==> src/rtl/calc_op_sched.sv <==
// Sequences one calculator operation at a time: latch the command, start one unit,
// wait for its done (or time out), then hold the result under a valid/ready handshake.
module calc_op_sched #(
    parameter int TIMEOUT = 255,
    parameter int TO_W    = 8
) (
    input  logic        clk,
    input  logic        n_rst,
    input  logic        parser_done,
    input  logic [1:0]  op,
    input  logic [15:0] src1,
    input  logic [15:0] src2,
    output logic [15:0] op_src1,
    output logic [15:0] op_src2,
    output logic [3:0]  unit_start,
    input  logic [3:0]  unit_done,
    input  logic [31:0] add_res,
    input  logic [31:0] sub_res,
    input  logic [31:0] mul_res,
    input  logic [31:0] div_res,
    output logic        res_valid,
    output logic [31:0] res_data,
    output logic        res_err,
    input  logic        res_ready,
    output logic        busy,
    output logic [7:0]  drop_cnt
);

    typedef enum logic [1:0] {IDLE, LAUNCH, WAIT, HOLD} state_t;

    localparam logic [TO_W-1:0] TO_LIM = TO_W'(TIMEOUT);

    state_t          state;
    logic [1:0]      op_q;
    logic [TO_W-1:0] to_cnt;
    logic [31:0]     sel_res;

    always_comb begin
        sel_res = add_res;
        case (op_q)
            2'd1:    sel_res = sub_res;
            2'd2:    sel_res = mul_res;
            2'd3:    sel_res = div_res;
            default: sel_res = add_res;
        endcase
    end

    assign busy = (state != IDLE);

    always_ff @(posedge clk or negedge n_rst) begin
        if (!n_rst) begin
            state      <= IDLE;
            op_q       <= 2'd0;
            op_src1    <= 16'd0;
            op_src2    <= 16'd0;
            unit_start <= 4'd0;
            to_cnt     <= '0;
            res_valid  <= 1'b0;
            res_data   <= 32'd0;
            res_err    <= 1'b0;
        end else begin
            unit_start <= 4'd0;
            case (state)
                IDLE: begin
                    if (parser_done) begin
                        op_q    <= op;
                        op_src1 <= src1;
                        op_src2 <= src2;
                        // Divide-by-zero is answered here without starting the divider
                        if (op == 2'd3 && src2 == 16'd0) begin
                            state     <= HOLD;
                            res_valid <= 1'b1;
                            res_data  <= 32'd0;
                            res_err   <= 1'b1;
                        end else begin
                            state      <= LAUNCH;
                            unit_start <= 4'b0001 << op;
                        end
                    end
                end
                LAUNCH: begin
                    to_cnt <= '0;
                    state  <= WAIT;
                end
                WAIT: begin
                    to_cnt <= to_cnt + 1'b1;
                    if (unit_done[op_q]) begin
                        res_data  <= sel_res;
                        res_err   <= 1'b0;
                        res_valid <= 1'b1;
                        state     <= HOLD;
                    end else if (to_cnt == TO_LIM) begin
                        res_data  <= 32'hFFFF_FFFF;
                        res_err   <= 1'b1;
                        res_valid <= 1'b1;
                        state     <= HOLD;
                    end
                end
                HOLD: begin
                    if (res_ready) begin
                        res_valid <= 1'b0;
                        state     <= IDLE;
                    end
                end
                default: state <= IDLE;
            endcase
        end
    end

    // Commands arriving while an operation is in flight are lost; count them
    always_ff @(posedge clk or negedge n_rst) begin
        if (!n_rst)
            drop_cnt <= 8'd0;
        else if (parser_done && state != IDLE && drop_cnt != 8'd255)
            drop_cnt <= drop_cnt + 8'd1;
    end

endmodule
==> config.mk <==
export PLATFORM = ihp-sg13g2
export DESIGN_NAME = calc_op_sched
export DESIGN_NICKNAME = d
export VERILOG_FILES = /design/src/rtl/calc_op_sched.sv
export SDC_FILE = /design/constraint.sdc
export NUM_CORES = 1
export LEC_CHECK = 0
export BUFFER_PORTS_ARGS = -buffer_cell sg13g2_buf_2
export CAP_MARGIN = 40
export CORE_MARGIN = 24
export CORE_UTILIZATION = 49
export DETAILED_ROUTE_END_ITERATION = 16
export PLACE_DENSITY = 0.91
export REMOVE_ABC_BUFFERS = 1
export SETUP_SLACK_MARGIN = 0.2
export SYNTH_ARGS = -nofsm -noshare
export SYNTH_HDL_FRONTEND = slang
export SYNTH_SLANG_ARGS = --single-unit
==> constraint.sdc <==
create_clock -name clk -period 1.5 [get_ports clk]
set_input_delay 0.45 -clock clk [delete_from_list [all_inputs] [get_ports clk]]
set_output_delay 0.45 -clock clk [all_outputs]
set_load 0.005 [all_outputs]
==> results.cfg, run 1 <==
[timing]
period_needed_ns = 1.29
fin_crit_sh = 0.857
worst_slew_pin_slew_ns = 0.253
setup_violations = 0
whs_ns = 0.268
max_freq_mhz = 778
drv_fanout = 1
slew_violations = 0
hold_violations = 0
slew_headroom = 0.899
fin_worst_skew_ns = 0.00292
rsz0062_at_grt = true
fin_ws_ns = 0.215
tns_ns = 0

[power]
p_leak_uw = 0.441
max-vdd-ir-drop_mv = 27.8
p_per_area_nw_per_um2 = 941

[yosys]
synth.area.mux_share = 0.274
yosysWarnings = 1
synth_comb_area_leader = multiplexers
yosysSeqAreaShare = 0.500
netlist_area_um2 = 8810
synth-xor-area-share = 0.0115
synth_cell_types = 29
postSynthCellCount = 393
synth_area_per_cell_um2 = 22.4
synth_compound_area_frac = 0.0665
synth-seq-cells = 90
synth-simple-area-share = 0.0688

[route]
via_per_inst = 6.00
wl_metal4_um = 542
wirelength_um = 24300
num_vias = 4179
drt_iter0_drc = 277
ant_nets = 0
route.detailed.drc = 0
wl_metal2_um = 11400
metal3_length_um = 12400
drt-wirelength-per-cell_um = 34.9
drt_first_pass_iters = 4
routed.top_layer = Metal5

[min_path]
min_to = state[1]
min-delay-start = res_ready
hold_class = primary input to flip-flop
holdPathStages = 2

[setup_path]
critPathArrivalTime_ns = 1.50
crit_family = multiplexers
end_kind = flip-flop
worst-r2r-setup-slack_ns = 0.21
cp_max_fo = 7
start_kind = flip-flop
crit_type = flip-flop to flip-flop
crit_chain = mux4_1, a221oi_1, buf_8, buf_16, mux2_1
cp.required_ns = 1.71
reg2reg_from = op_q[0]
r2r_end = res_data[18]
path_buf_inv = 2
slowest_stage = mux4_1
critPathMaxStageDelay_ns = 0.30
ff2ff_path_depth = 5

[floorplanning]
core-area_um2 = 17200
ios = 249
fp-row-count = 34
die-area_um2 = 33200
die_h_um = 182
dieWidth_um = 182
start_util = 0.512
taps = 0

[global_route]
antenna_found_initial = 0
globalRouteOverflowTotal = 0
grtUsageTotal = 0.0946
grt_start_max_net_pins = 17
grt_pass1_wl_um = 34500
grt_pass1_vias = 4441

[clock_network]
clockRootBuffer = buf_4
cts_tree = done
htree_levels = 4
cts_buffer_depth = 2
path_clk_slew_ns = 0.04
cts.sinks = 90
cts_buffers = 17
clkLatencyLatePin_ns = 0.33

[placement]
place.gp.congestion = 0.640
pre_cts_slack_ns = -0.0306
port_buffers = 248
hpwl_um = 20900

[flow_run]
drv_cap = 0

[outcome]
status = finished with violations
violations = max-fanout violations

[cells_and_area]
final_util = 0.685
syn2layout_area_growth_pct = 33.7
diodes = 0
drive_gt1_frac = 0.418
nets = 862
==> worst max-delay path by stage <==
stage          startpoint  cells past startpoint  slack, ns           end
2_1_floorplan     op_q[1]                      3      -2.15   res_data[0]
3_3_place_gp     src2[11]                      7      0.003  res_data[13]
3_5_place_dp     src2[11]                      7      -0.03  res_data[18]
4_1_cts           op_q[0]                      5       0.20  res_data[15]
5_1_grt           op_q[0]                      5       0.15  res_data[15]
6_report          op_q[0]                      5       0.21  res_data[18]
==> registers in the layout, indices dropped and copies added, names as in the netlist <==
register    flops
op_q            2
res_err         1
res_valid       1
state           2
unit_start      4
drop_cnt        8
res_data       32
op_src2        16
op_src1        16
to_cnt          8
==> synthesized netlist by cell type (all sizes together) <==
cell,count,area share
a21o,1,0.0014
a21oi,42,0.043
a221oi,1,0.0016
a22oi,3,0.0037
and2,3,0.0031
and4,5,0.0082
buf,33,0.053
dfrbpq,90,0.50
inv,41,0.025
mux2,64,0.13
mux4,33,0.14
nand2,11,0.0091
nand2b,2,0.0021
nand3,5,0.0051
nand3b,2,0.0029
nand4,5,0.0062
nor2,5,0.0045
nor2b,6,0.0062
nor3,10,0.010
nor4,8,0.011
o21ai,16,0.016
xnor2,4,0.0066
xor2,3,0.0049
==> layout make-up <==
type / count / area (um^2)
clock buffers: 17 / 392
clock inverters: 6 / 32.7
fillers: 751 / 5430
inverters: 41 / 223
multi-input cells: 229 / 3710
flip-flops and latches: 90 / 4410
repair buffers: 313 / 3010
==> worst reg2reg max path, delay by kind of cell (launching register included) <==
kind | cells | stage delay [ns]
multiplexers | 2 | 0.46
buffers and inverters | 2 | 0.25
flip-flops | 1 | 0.24
AO/OA/AOI/OAI | 1 | 0.22
==> placed cells by master, fill, tap and decap left out, drive strengths merged <==
cell and n:
and4 5, and2 3, nor2b 6, o21ai 16
a221oi 1, buf 330, nand4 5, inv 47
xor2 3, nor3 10, xnor2 4, mux2 64
mux4 33, nand3 5, a22oi 3, nand2b 2
a21o 1, dfrbpq 90, nor2 5, nand2 11
nand3b 2, nor4 8, a21oi 42
==> routing by layer <==
metal   track usage  vias up
Metal2        0.209     1940
Metal5            0        -
Metal3        0.171      106
Metal1            -     2130
Metal4      0.00161        3
==> cell families after synthesis <==
logic type,count (synthesis)
AOI/OAI and AO/OA,63
xor gates and xnor gates,7
buffers and inverters,74
DFF,90
muxes,97
and+or+nand+nor,62
==> timing repair <==
action / CTS / global route
setup buffers: 0 / 2
pin swaps: 0 / 2
hold buffers: 0 / 0
gates resized for setup: 2 / 12
endpoints found under the setup margin: 32 / 33
==> power by group <==
group | switching (uW) | internal, uW
logic | 1760 | 2670
clock network | 586 | 816
registers | 483 | 4770
==> stage by stage <==
stage	cell area, um^2	cells	power, uW
floorplan	8340	360	7860
global placement	11200	671	9310
detailed placement	11200	671	9510
CTS	11600	694	10900
global route	11800	696	11600
finish	11800	696	11100
No activity file was read; power rests on OpenSTA's default activity.
==> run 2: changes to the inputs <==
==> constraint.sdc (replaced) <==
create_clock -name clk -period 1.5 [get_ports clk]
set_input_delay 0.075 -clock clk [delete_from_list [all_inputs] [get_ports clk]]
set_output_delay 0.075 -clock clk [all_outputs]
set_load 0.005 [all_outputs]
==> results.cfg, run 2 (synthesized netlist as in run 1, its figures left out) <==
[cells_and_area]
largest-register = res_data
final_cell_mix = 258 x buf_2, 86 x dfrbpq_1, 64 x mux2_1
drive_gt1_frac = 0.397
fill_cells = 708
stdcell_area_um2 = 12200
largest_reg_flops = 32
syn2layout_area_growth_pct = 38.7
largestRegisters = res_data x32, op_src1 x16, op_src2 x16
diodes = 0
nets = 901
layout_commonest_cell = buf_2

[clock_network]
cts_tree = done
cts_buffer_depth = 2
clockRootBuffer = buf_4
htree_levels = 4
path_clk_slew_ns = 0.03
cts_buffers = 17
cts.sinks = 90
clkLatencyLatePin_ns = 0.34

[route]
num_vias = 4592
drt_iter0_drc = 338
via_per_inst = 6.25
drt-wirelength-per-cell_um = 38.0
ant_nets = 0
drt_first_pass_iters = 5
wirelength_um = 27900
route.detailed.drc = 0

[timing]
max_freq_mhz = 791
period_needed_ns = 1.26
tns_ns = 0
worst_slew_pin_slew_ns = 0.288
hold_violations = 0
fin_worst_skew_ns = 0.00490
slew_violations = 0
fin_ws_ns = 0.235
setup_violations = 0
rsz0062_at_grt = false
fin_crit_sh = 0.843
drv_fanout = 1
slew_headroom = 0.885

[global_route]
grt_start_max_net_pins = 17
antenna_found_initial = 0
grt_pass1_vias = 4784
globalRouteOverflowTotal = 0
grtUsageTotal = 0.108
grt_pass1_wl_um = 38900

[setup_path]
crit_type = primary input to flip-flop
end_kind = flip-flop
cp.required_ns = 1.72
cp_max_fo = 8
start_kind = primary input
critPathArrivalTime_ns = 1.48

[placement]
hpwl_um = 21000
place.gp.congestion = 0.647
pre_cts_slack_ns = 0.172
dpl_cell_area_um2 = 11100
port_buffers = 248

[floorplanning]
die_h_um = 182
ios = 249
fp-row-count = 34
start_util = 0.512
die-area_um2 = 33200
dieWidth_um = 182
taps = 0
core-area_um2 = 17200

[power]
p_total_uw = 11000
max-vdd-ir-drop_mv = 6.93
p_per_area_nw_per_um2 = 900
p_leak_uw = 0.425

[outcome]
status = finished with violations
violations = max-fanout violations

[flow_run]
drv_cap = 0

[min_path]
hold_class = primary input to flip-flop
[run 2: cell count changes in the layout (fill, tap and decap cells not counted), sizes merged]
cell,delta
dlygate4sd3,+37
buf,+2
[run 2: critical path, stage by stage]
cell and delay [ns]:
dlygate4sd3_1 0.36, buf_2 0.10, nor4_2 0.17, and4_2 0.26, a221oi_1 0.13, buf_8 0.12
buf_2 0.12, mux2_1 0.14
[run 2: worst paths after layout]
kind	start	end	slack (ns)	cells past startpoint
max in group asynchronous	n_rst	res_data[29]	0.60	4
max reg2reg	state[0]	res_data[20]	0.27	6
max	src2[10]	res_data[20]	0.24	8
min reg2reg	res_err	res_err	0.31	2
min	src2[8]	unit_start[3]	0.12	4
min in group asynchronous	n_rst	op_src2[11]	0.35	2
[run 2: per-layer routing]
metal,vias to the layer above,global-route usage,wire length [um]
Metal1,2209,-,-
Metal2,2212,0.255,13600
Metal3,169,0.176,13000
Metal4,2,0.0115,1300
Metal5,-,0,2
[run 2: what timing repair did]
action	CTS	global route
setup buffers	1	7
hold buffers	37	0
endpoints found under the hold margin	38	0
pin swaps	1	4
endpoints found under the setup margin	28	32
gates resized for setup	2	17
[run 2: per-stage QoR]
step	hold WS, ns	util	std cells
after floorplan	0.133	-	360
after global placement	0.229	0.642	667
after detailed placement	0.236	0.642	667
after CTS	0.121	0.703	728
after global routing	0.154	0.710	735
final	0.124	0.710	735
[run 2: power by group]
group / internal, uW / switching, uW / total (uW)
registers: 4770 / 499 / 5270
logic: 2510 / 1790 / 4300
clock network: 817 / 618 / 1430
total: 8090 / 2910 / 11000
[run 2: layout make-up]
cell class	count	area [um^2]	share of cell area
flip-flops and latches	90	4420	0.361
clock inverters	6	32.7	0.00267
multi-input cells	229	3750	0.307
repair buffers	352	3410	0.279
inverters	41	223	0.0183
clock buffers	17	392	0.0321
==> run 3: changes to the inputs <==
clock period = 1.2 ns   (was 1.5 ns; I/O delays follow)
==> results.cfg, run 3 (synthesized netlist as in run 1, its figures left out) <==
[cells_and_area]
nets = 914
final_util = 0.731
final_cells = 748
multiInputGateArea_um2 = 3780
syn2layout_area_growth_pct = 42.7
largestRegisters = res_data x32, op_src1 x16, op_src2 x16
layout_commonest_cell = buf_2
fill_cells = 668
largest-register = res_data
final_cell_mix = 261 x buf_2, 84 x dfrbpq_1, 64 x mux2_1
drive_gt1_frac = 0.424
diodes = 0
seq_area_um2 = 4420
largest_reg_flops = 32

[timing]
fin_worst_skew_ns = 0.00502
slew_violations = 0
max_freq_mhz = 870
drv_fanout = 1
slew_headroom = 0.907
worst_slew_pin_slew_ns = 0.234
rsz0062_at_grt = true
period_needed_ns = 1.15
fin_ws_ns = 0.0504
hold_violations = 0
whs_ns = 0.0165
fin_crit_sh = 0.958
setup_violations = 0

[setup_path]
critPathMaxStageDelay_ns = 0.24
ff2ff_path_depth = 5
path_buf_inv = 2
cp_max_fo = 8
end_kind = flip-flop
r2r_end = res_data[14]
crit_family = multiplexers
start_kind = flip-flop
crit_chain = mux4_1, a221oi_1, buf_4, buf_2, mux2_1
slowest_stage = mux4_1
worst-r2r-setup-slack_ns = 0.05
crit_type = flip-flop to flip-flop
cp.required_ns = 1.42
critPathArrivalTime_ns = 1.37
reg2reg_from = op_q[0]

[placement]
placedCellCount = 682
pre_cts_slack_ns = -0.0752
hpwl_um = 21300
port_buffers = 248
place.gp.congestion = 0.651

[clock_network]
htree_levels = 4
cts_buffers = 17
cts.sinks = 90
cts_buffer_depth = 2
path_clk_slew_ns = 0.04
clkLatencyLatePin_ns = 0.34
clockRootBuffer = buf_4
cts_tree = done

[route]
drt_first_pass_iters = 4
drt_iter0_drc = 272
ant_nets = 0
via_per_inst = 6.07
route.detailed.drc = 0
drt-wirelength-per-cell_um = 36.1
num_vias = 4537
wirelength_um = 27000

[flow_run]
drv_cap = 0

[floorplanning]
start_util = 0.512
die_h_um = 182
die-area_um2 = 33200
dieWidth_um = 182
ios = 249
taps = 0
core-area_um2 = 17200
fp-row-count = 34

[power]
power_switching_share = 0.260
power_frac_seq = 0.463
pwr-share-comb = 0.411
p_leak_uw = 0.417
p_total_uw = 14100
max-vdd-ir-drop_mv = 15.3
power_frac_clock = 0.126
p_per_area_nw_per_um2 = 1120
internal_power_uw = 10400
p_sw_uw = 3650

[global_route]
antenna_found_initial = 0
grt_pass1_wl_um = 38700
grt_pass1_vias = 4819
globalRouteOverflowTotal = 0
grtUsageTotal = 0.106
grt_start_max_net_pins = 17

[min_path]
holdPathStages = 3
hold_class = primary input to flip-flop
min-delay-start = op[0]
min_to = unit_start[3]

[outcome]
violations = max-fanout violations
status = finished with violations
## run 3: what timing repair did
item,in CTS,in global routing
setup buffers,3,3
setup endpoints to repair,55,77
hold endpoints to repair,43,0
pin swaps,1,8
hold buffers,37,0
gates resized for setup,24,27
## run 3: cell type report
cell class	count	area share
Sequential cell	90	0.351
Multi-Input combinational cell	229	0.301
Timing Repair Buffer	365	0.296
Clock buffer	17	0.0312
Inverter	41	0.0177
Clock inverter	6	0.00260
## run 3: power groups by stage
| stage | Sequential (uW) | Clock (uW) | Combinational (uW) |
|---|---|---|---|
| after CTS | 6480 | 1780 | 5630 |
| after detailed placement | 6500 | 0 | 5370 |
| after global routing | 6630 | 1910 | 6190 |
| after global placement | 6430 | 0 | 5160 |
| final | 6520 | 1770 | 5780 |
| after floorplan | 6740 | 0 | 3080 |
## run 3: per-stage QoR
step / setup TNS (ns) / cell area [um^2]
after floorplan: -100.00 / 8340
after global placement: 0 / 11200
after detailed placement: -0.342 / 11200
after CTS: 0 / 12400
after global routing: -0.144 / 12600
final: 0 / 12600
## run 3: routing by layer
layer / up-vias / GRT usage / wire length, um
Metal5: - / 0 / 10
Metal4: 2 / 0.00415 / 1070
Metal3: 146 / 0.176 / 12900
Metal2: 2145 / 0.254 / 13000
Metal1: 2244 / - / -
## run 3: worst reg2reg max path, stage by stage, from the launching register on
cell	delay [ns]
dfrbpq_2	0.21
mux4_1	0.24
a221oi_1	0.13
buf_4	0.17
buf_2	0.12
mux2_1	0.16
## run 3: worst max path at each step
| stage | startpoint | to | slack, ns | cells after the start |
|---|---|---|---|---|
| 2_1_floorplan | op_q[1] | res_data[0] | -2.45 | 3 |
| 3_3_place_gp | op_q[0] | res_data[26] | 0.03 | 7 |
| 3_5_place_dp | op_q[0] | res_data[23] | -0.08 | 7 |
| 4_1_cts | op_q[0] | res_data[14] | 0.05 | 5 |
| 5_1_grt | op_q[0] | res_data[29] | -0.02 | 5 |
| 6_report | op_q[0] | res_data[14] | 0.05 | 5 |
